==> src/rtl/rotate_shift_seq.sv <==
// Sequenced rotate/shift register: parallel load, then N rotate/shift steps with busy/done handshake.
// Optional macro ROTSEQ_BARREL_EN applies all N steps on a single RUN edge instead of one per cycle.
module rotate_shift_seq #(
   parameter int WIDTH  = 8,
   parameter int STEP_W = 4
) (
   input  logic              clk,
   input  logic              rst_n,
   input  logic              load,
   input  logic [WIDTH-1:0]  data_in,
   input  logic              start,
   input  logic [1:0]        mode,
   input  logic [STEP_W-1:0] steps,
   input  logic              ser_in,
   output logic [WIDTH-1:0]  data_out,
   output logic              ser_out,
   output logic              busy,
   output logic              done
);

   localparam int MAX_STEPS = (1 << STEP_W) - 1;

   typedef enum logic [0:0] {
      IDLE = 1'b0,
      RUN  = 1'b1
   } state_t;

   state_t            state_q, state_d;
   logic [WIDTH-1:0]  data_q, data_d;
   logic              ser_q, ser_d;
   logic              busy_q, busy_d;
   logic              done_q, done_d;
   logic [STEP_W-1:0] cnt_q, cnt_d;
   logic [1:0]        mode_q, mode_d;
   logic [WIDTH:0]    step_s;
   logic              last_s;

   // Returns {exiting bit, new word} for one step in the given mode.
   function automatic logic [WIDTH:0] step_one(input logic [WIDTH-1:0] w,
                                               input logic [1:0]       m,
                                               input logic             fill);
      logic [WIDTH:0] r;
      case (m)
         2'b00:   r = {w[0], w[0], w[WIDTH-1:1]};
         2'b01:   r = {w[WIDTH-1], w[WIDTH-2:0], w[WIDTH-1]};
         2'b10:   r = {w[0], fill, w[WIDTH-1:1]};
         2'b11:   r = {w[WIDTH-1], w[WIDTH-2:0], fill};
         default: r = {1'b0, w};
      endcase
      return r;
   endfunction

   // Chains n single steps; the last exiting bit becomes ser_out.
   function automatic logic [WIDTH:0] step_n(input logic [WIDTH-1:0]  w,
                                             input logic [1:0]        m,
                                             input logic              fill,
                                             input logic [STEP_W-1:0] n,
                                             input logic              so);
      logic [WIDTH:0] acc;
      acc = {so, w};
      for (int i = 0; i < MAX_STEPS; i++) begin
         if (STEP_W'(i) < n) begin
            acc = step_one(acc[WIDTH-1:0], m, fill);
         end else begin
            acc = acc;
         end
      end
      return acc;
   endfunction

   // Step datapath: one bit per edge, or the whole count at once in the barrel build.
   always_comb begin
`ifdef ROTSEQ_BARREL_EN
      step_s = step_n(data_q, mode_q, ser_in, cnt_q, ser_q);
      last_s = 1'b1;
`else
      step_s = step_one(data_q, mode_q, ser_in);
      last_s = (cnt_q == STEP_W'(1));
`endif
   end

   // State and datapath registers.
   always_ff @(posedge clk or negedge rst_n) begin
      if (!rst_n) begin
         state_q <= IDLE;
         data_q  <= {WIDTH{1'b0}};
         ser_q   <= 1'b0;
         busy_q  <= 1'b0;
         done_q  <= 1'b0;
         cnt_q   <= {STEP_W{1'b0}};
         mode_q  <= 2'b00;
      end else begin
         state_q <= state_d;
         data_q  <= data_d;
         ser_q   <= ser_d;
         busy_q  <= busy_d;
         done_q  <= done_d;
         cnt_q   <= cnt_d;
         mode_q  <= mode_d;
      end
   end

   // Next-state logic; load always wins and aborts a running sequence.
   always_comb begin
      state_d = state_q;
      case (state_q)
         IDLE: begin
            if (load) begin
               state_d = IDLE;
            end else if (start && (steps != {STEP_W{1'b0}})) begin
               state_d = RUN;
            end else begin
               state_d = IDLE;
            end
         end
         RUN: begin
            if (load || last_s) begin
               state_d = IDLE;
            end else begin
               state_d = RUN;
            end
         end
         default: state_d = IDLE;
      endcase
   end

   // Datapath and handshake outputs.
   always_comb begin
      data_d = data_q;
      ser_d  = ser_q;
      busy_d = busy_q;
      done_d = 1'b0;
      cnt_d  = cnt_q;
      mode_d = mode_q;
      case (state_q)
         IDLE: begin
            if (load) begin
               data_d = data_in;
            end else if (start && (steps != {STEP_W{1'b0}})) begin
               mode_d = mode;
               cnt_d  = steps;
               busy_d = 1'b1;
            end else if (start) begin
               done_d = 1'b1;
            end else begin
               done_d = 1'b0;
            end
         end
         RUN: begin
            if (load) begin
               data_d = data_in;
               busy_d = 1'b0;
               cnt_d  = {STEP_W{1'b0}};
            end else begin
               {ser_d, data_d} = step_s;
               if (last_s) begin
                  cnt_d  = {STEP_W{1'b0}};
                  busy_d = 1'b0;
                  done_d = 1'b1;
               end else begin
                  cnt_d  = cnt_q - STEP_W'(1);
               end
            end
         end
         default: begin
            busy_d = 1'b0;
         end
      endcase
   end

   assign data_out = data_q;
   assign ser_out  = ser_q;
   assign busy     = busy_q;
   assign done     = done_q;

endmodule

==> config.mk <==
export PLATFORM = ihp-sg13g2
export DESIGN_NAME = rotate_shift_seq
export DESIGN_NICKNAME = d
export VERILOG_FILES = /design/src/rtl/rotate_shift_seq.sv
export SDC_FILE = /design/constraint.sdc
export NUM_CORES = 1
export LEC_CHECK = 0
export ABC_AREA = 1
export BUFFER_PORTS_ARGS = -buffer_cell sg13g2_buf_4
export CAP_MARGIN = 20
export CORE_AREA = 20 20 83 86
export CTS_BUF_LIST = sg13g2_buf_2 sg13g2_buf_4 sg13g2_buf_8
export CTS_CLUSTER_DIAMETER = 30
export DETAILED_ROUTE_END_ITERATION = 16
export DIE_AREA = 0 0 103 106
export PLACE_DENSITY = 0.73
export SYNTH_ARGS = -nofsm -noshare
export SYNTH_HDL_FRONTEND = slang
export SYNTH_SLANG_ARGS = --single-unit
==> constraint.sdc <==
create_clock -name clk -period 0.93 [get_ports clk]
set_input_delay 0.186 -clock clk [delete_from_list [all_inputs] [get_ports clk]]
set_output_delay 0.186 -clock clk [all_outputs]
set_load 0.01 [all_outputs]
After elaboration in Yosys (flattened, before gate mapping):

Index checks and enable logic that the tools add are counted.

* register bits: 18
* output and inout port bits: 11
* input bits: 19

* bitwise gates (word level): 2
* reductions and logical operators: 8
* multiplexer cells: 24
* equality and inequality tests: 8
* add/sub/neg operators: 1

Operator list (number)
* $pmux W9 S4: 1
* $mux W4: 4
* $mux W8: 2
* $pmux W8 S2: 1
* $mux W1: 12
* $pmux W4 S2: 1
* $ne A2 B2 Y1 const B: 3
* $pmux W1 S2: 3
* $reduce_and A3 Y1: 2
* $eq A2 B2 Y1 const B: 2
* $eq A4 B1 Y1 const B: 1
* $reduce_and A2 Y1: 2
* $reduce_bool A4 Y1: 1
* $sub A4 B1 Y4 const B: 1
* $ne A3 B2 Y1 const B: 1
* $eq A2 B1 Y1 const B: 1
* $logic_not A2 Y1: 1
* $not A1 Y1: 2
* $logic_and A1 B1 Y1: 1
* $logic_or A1 B1 Y1: 1

Logic depth before layout (Yosys ltp):

Gate-level depths: netlist (run 1).

* depth after elaboration: 5
* depth in mapped cells: 8

Worst setup path before layout (run 1):

No wires, ideal clock.

* path type: reg2reg
* from: register state_q
* to: register cnt_q[3]
* clock period less this slack: 0.775 ns
* path slack: 0.155 ns
* library setup time: 0.123 ns
* data required time: 0.807 ns
* cell stages (with the launch flop): 6
* arrival time: 0.652 ns
* path through: dfrbpq_1 -> inv_8 -> nor2_2 -> buf_8 -> nand3_1 -> a21oi_1

* longest elaborated chain between the ends: 3

Ends and longest elaborated chain
* start, declared: RTL line 28 `state_t state_q, state_d;`
* start signal, assigned: RTL line 93 `state_q <= state_d;`
* $not A1 Y1
* $ne A2 B2 Y1 (no line)
* $reduce_and A2 Y1 (no line)
* end signal, assigned: RTL line 90 `cnt_q <= {STEP_W{1'b0}};`
* end signal, assigned: RTL line 98 `cnt_q <= cnt_d;`
* end, declared: RTL line 33 `logic [STEP_W-1:0] cnt_q, cnt_d;`

Parallel ways exist; a longest one is shown, timed or not.
A chain may end at the register's enable or synchronous reset.

Worst setup path after layout (run 1):

* from: register state_q
* to: register data_q[5], in the netlist data_out[5]

* longest elaborated chain between the ends: 2

Ends and longest elaborated chain
* $not A1 Y1
* $pmux W8 S2 or $ne A2 B2 Y1 (tied branches)
* end signal, assigned: RTL line 86 `data_q <= {WIDTH{1'b0}};`
* end signal, assigned: RTL line 94 `data_q <= data_d;`
* end, declared: RTL line 29 `logic [WIDTH-1:0] data_q, data_d;`

Parallel ways exist; a longest one is shown, timed or not.

==> results of run 1 <==
## how the worst max path moves through the flow
stage / endpoint / slack [ns] / cells past startpoint / startpoint
after detailed placement: data_out[5] / 0.04 / 5 / state_q
after floorplan: cnt_q[3] / 0.15 / 5 / state_q
after CTS: data_out[5] / 0.01 / 5 / state_q
final: data_out[5] / 0.08 / 5 / state_q
after global routing: data_out[5] / 0.006 / 5 / state_q
after global placement: data_out[4] / 0.09 / 5 / state_q
## worst register-to-register path, stage delays in order (launching register included)
cell	delay [ns]
dfrbpq_2	0.26
inv_8	0.05
nor2_2	0.11
buf_2	0.16
o21ai_1	0.07
o21ai_1	0.09
## synthesized netlist by cell type (all sizes together)
cell type	instances	area share, %
nand2	30	12
nand2b	1	0.49
nor2	17	7.3
nand3	11	5.4
a22oi	7	4.1
nor2b	1	0.69
a21oi	9	4.4
and2	1	0.49
xnor2	1	0.79
nand4	1	0.59
o21ai	14	6.9
inv	13	4.6
dfrbpq	18	48
buf	4	4.3
## report_power, final
group | switching (W) | internal [W]
clock | 0.000173 | 0.000113
combinational | 0.000254 | 0.000246
sequential | 0.000106 | 0.00125
## per-stage QoR
step	power [W]	setup WS [ns]	util, %	hold WS (ns)
finish	0.002146	0.07568	61.06	0.1592
CTS	0.002157	0.01453	61.01	0.1558
detailed placement	0.001879	0.04374	59.52	0.2900
global placement	0.001867	0.08558	59.52	0.2821
floorplan	0.001641	0.1549	-	0.2788
global route	0.002262	0.006445	61.06	0.1424
## layout make-up
cell class	instances	area, um2
Inverter	13	85.28
Clock inverter	2	10.89
Fill cell	222	1470
Timing Repair Buffer	36	479.0
Multi-Input combinational cell	93	800.2
Clock buffer	5	45.36
Sequential cell	18	883.6
## cell families after synthesis
group                     after synthesis
DFF                                    18
and+or+nand+nor                        62
AOI/OAI and AO/OA                      30
buffers and inverters                  17
xor gates and xnor gates                1
## flip-flops by register name, indices dropped and copies added (netlist names)
name      flops
cnt_q         4
data_out      8
mode_q        2
done          1
busy          1
state_q       1
ser_out       1
## routing by layer
layer / track usage, % / wire [um]
Metal5: 0 / 0
Metal2: 12.74 / 1976
Metal3: 7.999 / 1636
Metal4: 0 / 52
==> flow_metrics.py, run 1 <==
metrics = {
    "run_status": {
        "outcome": "completed",
    },
    "grt": {
        "gr-usage-all-layers_pct": 5.009,
        "grt_pass1_wl_mm": 5.940,
        "antenna_found_initial": 0,
        "gr-total-overflow": 0,
        "first_global_vias": 983,
        "grt_max_degree": 9,
    },
    "finish": {
        "fin_cells": 167,
        "drive_gt1_share_pct": 28.14,
        "syn2layout_area_growth_pct": 24.75,
        "antenna_cells": 0,
        "layout_common_cells": "29 x buf_4, 28 x nand2_1, 17 x dfrbpq_1",
        "nets": 186,
        "final_area_mm2": 0.002304,
        "final_common_cell": "buf_4",
    },
    "yosys": {
        "ys_ff_latch": 18,
        "synth-simple-area-share_pct": 27.12,
        "syn-num-nets": 147,
        "syn_area_per_cell_um2": 14.43,
        "synth_seq_area_share_pct": 47.75,
        "synth_xor_area_share_pct": 0.7860,
        "synthCells": 128,
        "synth.distinct_cells": 19,
        "synth_comb_area_leader": "simple AND/OR/NAND/NOR gates",
        "synth_warnings": 1,
        "syn-cell-area_mm2": 0.001847,
        "synth_compound_area_share_pct": 15.41,
        "muxShareOfSynthArea_pct": 0,
    },
    "placed_design": {
        "port_buffers": 29,
        "hpwl_mm": 2.962,
        "dp.cells": 160,
        "postPlaceCellArea_mm2": 0.002246,
        "gp_congestion": 0.4911,
    },
    "clocking": {
        "cts_max_level": 2,
        "cts_hold_buffers": 0,
        "cts_setup_buffers": 0,
        "clock_tree.root_cell": "buf_2",
        "clkTransAtPathRegs_ns": 0.06,
        "tritoncts": "done",
        "cts-resized-gates": 0,
        "clk_path_buf_depth": 2,
        "clock-sinks": 18,
        "cts_made_buffers": 5,
        "clk_latency_ns": 0.19,
    },
    "sta": {
        "fin_tns_setup_ns": 0,
        "drv_fanout": 0,
        "period_share_pct": 91.86,
        "max_freq_ghz": 1.171,
        "setup-violations-final": 0,
        "min_period_ns": 0.8543,
        "worst_pin_slew_ns": 0.1734,
        "drv_slew": 0,
        "slew-limit-headroom_pct": 93.09,
        "rsz0062_at_grt": "false",
        "worst_clock_skew_ns": 0.007577,
        "finalHoldViolCount": 0,
    },
    "route": {
        "ant_nets": 0,
        "drt-total-wl_mm": 3.665,
        "wire_per_inst_um": 21.95,
        "via_count": 931,
        "drt_iter0_markers": 35,
        "vias_per_cell": 5.575,
        "drcViolationCount": 0,
        "dr.pass1.iters": 4,
    },
    "hold_path": {
        "hold_end": "mode_q[0]",
        "holdCritStartpoint": "mode[0]",
        "hp-class": "input port to flop",
        "hold-path-cell-count": 3,
    },
    "floorplan": {
        "start_util_pct": 48.94,
        "pin_count": 30,
        "tap_cells": 0,
        "die_y_um": 106,
        "placementRows": 16,
        "core_area_mm2": 0.003774,
        "die_area_mm2": 0.01092,
        "die_x_um": 103,
    },
    "critical_path": {
        "reg2reg_depth": 5,
        "crit_top_cell": "o21ai_1",
        "cpLargestDelayFamily": "flip-flops",
        "cp_num_buf_inv": 2,
        "cp.required_ns": 0.99,
        "crit_chain": "inv_8 > nor2_2 > buf_2 > o21ai_1 > o21ai_1",
        "regToRegSetupSlack_ns": 0.08,
        "end_kind": "flop",
        "r2r_end": "data_out[5]",
        "max_stage_delay_ns": 0.26,
        "startpoint_type": "flop",
        "crit_type": "flop to flop",
        "path_max_fanout": 8,
        "crit_slowest_cell": "dfrbpq_2",
        "worstReg2RegStart": "state_q",
        "cp_data_arrival_time_ns": 0.91,
    },
    "power_and_ir_drop": {
        "p_leak_nw": 103.2,
        "ir_worst_vdd_mv": 6.893,
        "powerDensity_mw_per_mm2": 931.3,
    },
    "flow_run": {
        "drv_cap": 0,
    },
}
No activity file was read; power rests on OpenSTA's default activity.
==> run 2, diff against run 1 <==
==> constraint.sdc (replaced) <==
create_clock -name clk -period 0.93 [get_ports clk]
set_input_delay 0.1395 -clock clk [delete_from_list [all_inputs] [get_ports clk]]
set_output_delay 0.1395 -clock clk [all_outputs]
set_load 0.01 [all_outputs]
==> flow_metrics.py, run 2 (synthesis results as in run 1) <==
metrics = {
    "run_status": {
        "outcome": "completed",
    },
    "critical_path": {
        "reg2reg_depth": 5,
        "startpoint_type": "flop",
        "cp.required_ns": 0.99,
        "crit_type": "flop to flop",
        "worstReg2RegStart": "state_q",
        "regToRegSetupSlack_ns": 0.06,
        "cp_data_arrival_time_ns": 0.92,
        "end_kind": "flop",
        "path_max_fanout": 8,
        "r2r_end": "data_out[5]",
        "worstSetupStartpoint": "state_q",
    },
    "clocking": {
        "tritoncts": "done",
        "clk_path_buf_depth": 2,
        "cts_setup_buffers": 0,
        "clkTransAtPathRegs_ns": 0.06,
        "clock_tree.root_cell": "buf_2",
        "cts-resized-gates": 0,
        "clock-sinks": 18,
        "cts_made_buffers": 5,
        "clk_latency_ns": 0.19,
        "cts_hold_buffers": 0,
        "cts_max_level": 2,
    },
    "route": {
        "dr_wl_metal3_mm": 1.584,
        "drcViolationCount": 0,
        "dr_wl_metal4_um": 52,
        "metal2_length_mm": 2.035,
        "drt-total-wl_mm": 3.672,
        "drt_iter0_markers": 40,
        "via_count": 938,
        "ant_nets": 0,
        "dr.pass1.iters": 4,
        "vias_per_cell": 5.617,
        "wire_per_inst_um": 21.99,
    },
    "sta": {
        "setup-violations-final": 0,
        "min_period_ns": 0.8670,
        "drv_slew": 0,
        "fin_tns_setup_ns": 0,
        "finalHoldViolCount": 0,
        "period_share_pct": 93.23,
        "worst_clock_skew_ns": 0.009213,
        "drv_fanout": 0,
        "rsz0062_at_grt": "false",
        "worst_pin_slew_ns": 0.2017,
        "slew-limit-headroom_pct": 91.96,
        "worst_slack_ns": 0.06297,
        "max_freq_ghz": 1.153,
    },
    "power_and_ir_drop": {
        "powerDensity_mw_per_mm2": 931.3,
        "p_leak_nw": 106.8,
        "p_total_w": 0.002149,
        "ir_worst_vdd_mv": 8.138,
    },
    "finish": {
        "final_common_cell": "buf_4",
        "nets": 186,
        "syn2layout_area_growth_pct": 24.95,
        "drive_gt1_share_pct": 27.54,
        "antenna_cells": 0,
        "largest_reg_flops": 8,
        "fin_cells": 167,
        "layout_common_cells": "30 x buf_4, 28 x nand2_1, 17 x dfrbpq_1",
    },
    "placed_design": {
        "gp_congestion": 0.4882,
        "hpwl_mm": 2.951,
        "port_buffers": 29,
        "dp.cells": 160,
        "place_ws_ns": 0.03480,
    },
    "hold_path": {
        "holdCritStartpoint": "mode[0]",
        "hold-path-cell-count": 3,
        "hold_end": "mode_q[0]",
        "hp-class": "input port to flop",
    },
    "flow_run": {
        "drv_cap": 0,
    },
    "grt": {
        "grt_pass1_wl_mm": 5.983,
        "first_global_vias": 1009,
        "gr-total-overflow": 0,
        "grt_max_degree": 9,
        "gr-usage-all-layers_pct": 5.105,
        "antenna_found_initial": 0,
    },
    "floorplan": {
        "die_x_um": 103,
        "tap_cells": 0,
        "core_area_mm2": 0.003774,
        "pin_count": 30,
        "die_y_um": 106,
        "die_area_mm2": 0.01092,
        "start_util_pct": 48.94,
        "placementRows": 16,
    },
}
## run 2: cell count changes in the layout (fill, tap and decap cells not counted)
cell | previous run | this run
buf_2 | 9 | 7
buf_1 | 3 | 4
buf_4 | 29 | 30
## run 2: stage by stage
step | hold slack (ns) | utilization (%) | instance area [um2]
floorplan | 0.2365 | - | 1847
global placement | 0.2818 | 59.47 | 2244
detailed placement | 0.2908 | 59.47 | 2244
CTS | 0.1058 | 60.96 | 2301
global route | 0.09970 | 61.15 | 2308
finish | 0.1122 | 61.15 | 2308
## run 2: how the worst max path moves through the flow
stage,slack [ns],to
floorplan,0.15,cnt_q[3]
global placement,0.09,data_out[4]
detailed placement,0.03,data_out[5]
CTS,0.005,data_out[5]
global route,0.003,data_out[5]
finish,0.06,data_out[5]
## run 2: critical path, stage by stage, from the launching register on
cell and delay (ns):
dfrbpq_2 0.25, inv_8 0.05, nor2_2 0.11, buf_4 0.15
o21ai_1 0.06, o21ai_1 0.11
## run 2: final cells by class
class / instances / area (um2)
Fill cell: 206 / 1466
Sequential cell: 18 / 883.6
Multi-Input combinational cell: 93 / 800.2
Timing Repair Buffer: 36 / 482.6
Inverter: 13 / 85.28
Clock buffer: 5 / 45.36
Clock inverter: 2 / 10.89
## run 2: power by group
part / internal, W / switching, W
registers: 0.00125 / 0.000108
clock network: 0.000113 / 0.000171
logic: 0.000247 / 0.000257
total: 0.00161 / 0.000535
## run 2: metal layers
metal	track usage, %	vias up	share of wire [%]
Metal2	13.33	411	55
Metal4	0	0	1.4
Metal1	-	515	-
Metal5	0	-	0
Metal3	7.900	12	43
==> run 3, diff against run 2 <==
--- a/config.mk
+++ b/config.mk
@@ -6,7 +6,7 @@
 export NUM_CORES = 1
 export LEC_CHECK = 0
 export ABC_AREA = 1
-export BUFFER_PORTS_ARGS = -buffer_cell sg13g2_buf_4
+export BUFFER_PORTS_ARGS = -buffer_cell sg13g2_buf_2
 export CAP_MARGIN = 20
 export CORE_AREA = 20 20 83 86
 export CTS_BUF_LIST = sg13g2_buf_2 sg13g2_buf_4 sg13g2_buf_8
@@ -14,6 +14,7 @@
 export DETAILED_ROUTE_END_ITERATION = 16
 export DIE_AREA = 0 0 103 106
 export PLACE_DENSITY = 0.73
+export SLEW_MARGIN = 15
 export SYNTH_ARGS = -nofsm -noshare
 export SYNTH_HDL_FRONTEND = slang
 export SYNTH_SLANG_ARGS = --single-unit
==> flow_metrics.py, run 3 (synthesis results as in run 1) <==
metrics = {
    "route": {
        "drt_iter0_markers": 41,
        "metal2_length_mm": 1.958,
        "dr.pass1.iters": 4,
        "via_count": 928,
        "wire_per_inst_um": 21.78,
        "dr_wl_metal3_mm": 1.586,
        "ant_nets": 0,
        "drt-total-wl_mm": 3.637,
        "dr_wl_metal4_um": 92,
        "vias_per_cell": 5.557,
        "drcViolationCount": 0,
    },
    "floorplan": {
        "placementRows": 16,
        "core_area_mm2": 0.003774,
        "die_x_um": 103,
        "tap_cells": 0,
        "die_y_um": 106,
        "start_util_pct": 48.94,
        "pin_count": 30,
        "die_area_mm2": 0.01092,
    },
    "sta": {
        "drv_fanout": 0,
        "setup-violations-final": 0,
        "rsz0062_at_grt": "false",
        "worst_clock_skew_ns": 0.008722,
        "max_freq_ghz": 1.187,
        "fin_tns_setup_ns": 0,
        "min_period_ns": 0.8426,
        "drv_slew": 0,
        "period_share_pct": 90.61,
        "slew-limit-headroom_pct": 93.33,
        "finalHoldViolCount": 0,
        "worst_pin_slew_ns": 0.1672,
    },
    "critical_path": {
        "end_kind": "flop",
        "crit_chain": "inv_8 > nor2_2 > buf_2 > o21ai_1 > o21ai_1",
        "path_max_fanout": 8,
        "crit_type": "flop to flop",
        "max_stage_delay_ns": 0.26,
        "startpoint_type": "flop",
        "cp.required_ns": 0.99,
        "crit_top_cell": "o21ai_1",
        "cpLargestDelayFamily": "flip-flops",
        "crit_slowest_cell": "dfrbpq_2",
        "cp_num_buf_inv": 2,
        "cp_data_arrival_time_ns": 0.90,
    },
    "finish": {
        "nets": 186,
        "final_common_cell": "buf_2",
        "largest_reg_flops": 8,
        "syn2layout_area_growth_pct": 16.21,
        "drive_gt1_share_pct": 28.14,
        "antenna_cells": 0,
        "layout_common_cells": "38 x buf_2, 28 x nand2_1, 17 x dfrbpq_1",
    },
    "grt": {
        "grt_pass1_wl_mm": 5.882,
        "antenna_found_initial": 0,
        "grt_max_degree": 9,
        "first_global_vias": 947,
        "gr-usage-all-layers_pct": 5.067,
        "gr-total-overflow": 0,
    },
    "power_and_ir_drop": {
        "ir_worst_vdd_mv": 6.665,
        "p_total_w": 0.002088,
        "p_leak_nw": 109.3,
        "powerDensity_mw_per_mm2": 972.9,
    },
    "clocking": {
        "cts_made_buffers": 5,
        "clock-sinks": 18,
        "clock_tree.root_cell": "buf_2",
        "cts_max_level": 2,
        "clkTransAtPathRegs_ns": 0.06,
        "clk_path_buf_depth": 2,
        "tritoncts": "done",
        "clk_latency_ns": 0.20,
        "cts_setup_buffers": 0,
    },
    "placed_design": {
        "gp_congestion": 0.5075,
        "port_buffers": 29,
        "hpwl_mm": 2.932,
    },
    "run_status": {
        "outcome": "completed",
    },
    "hold_path": {
        "hp-class": "input port to flop",
    },
    "flow_run": {
        "drv_cap": 0,
    },
}
-- run 3: worst paths after layout --
| path | from | end | slack, ns | cells after the start |
|---|---|---|---|---|
| max in group asynchronous | rst_n | cnt_q[1] | 0.58 | 2 |
| hold / removal | mode[0] | mode_q[0] | 0.11 | 3 |
| setup / recovery | state_q | data_out[1] | 0.09 | 5 |
| hold reg to reg | busy | busy | 0.30 | 2 |
| setup reg to reg | state_q | data_out[1] | 0.09 | 5 |
| min in group asynchronous | rst_n | data_out[7] | 0.15 | 1 |
-- run 3: power by group --
| group | total, W | switching (W) | internal, W |
|---|---|---|---|
| Combinational | 0.000440 | 0.000249 | 0.000191 |
| Sequential | 0.00136 | 0.000105 | 0.00125 |
| Clock | 0.000290 | 0.000176 | 0.000113 |
-- run 3: timing repair --
action / 4_1_cts / 5_1_grt
endpoints found under the setup margin: 0 / 6
resized for setup: 0 / 1
hold buffers: 0 / 0
-- run 3: worst register-to-register path: cells and delay by family, from the launching register on --
family,cells,stage delay [ns]
buf+inv,2,0.20
simple gates,1,0.10
flops,1,0.26
compound gates,2,0.14
-- run 3: through the flow --
step                cells  util [%]  hold WS (ns)  worst slack, ns  cell area [um2]
CTS                   167     56.83        0.1030          0.03155             2145
global placement      160     55.34        0.2767          0.08862             2088
finish                167     56.88        0.1053          0.08737             2146
detailed placement    160     55.34        0.2799          0.05628             2088
global route          167     56.88        0.1028         0.005843             2146
floorplan             128         -        0.2365           0.1549             1847
-- run 3: final cells by class --
class | count | area, um2
Fill cell | 232 | 1628
Multi-Input combinational cell | 93 | 800.2
Sequential cell | 18 | 883.6
Clock inverter | 2 | 10.89
Inverter | 13 | 85.28
Clock buffer | 5 | 45.36
Timing Repair Buffer | 36 | 321.1
-- run 3: per-layer routing --
metal   track usage, %  part of all wire (%)  vias to the layer above
Metal1               -                     -                      512
Metal4               0                   2.5                        0
Metal2           13.24                    54                      397
Metal3           7.834                    44                       19
Metal5               0                     0                        -
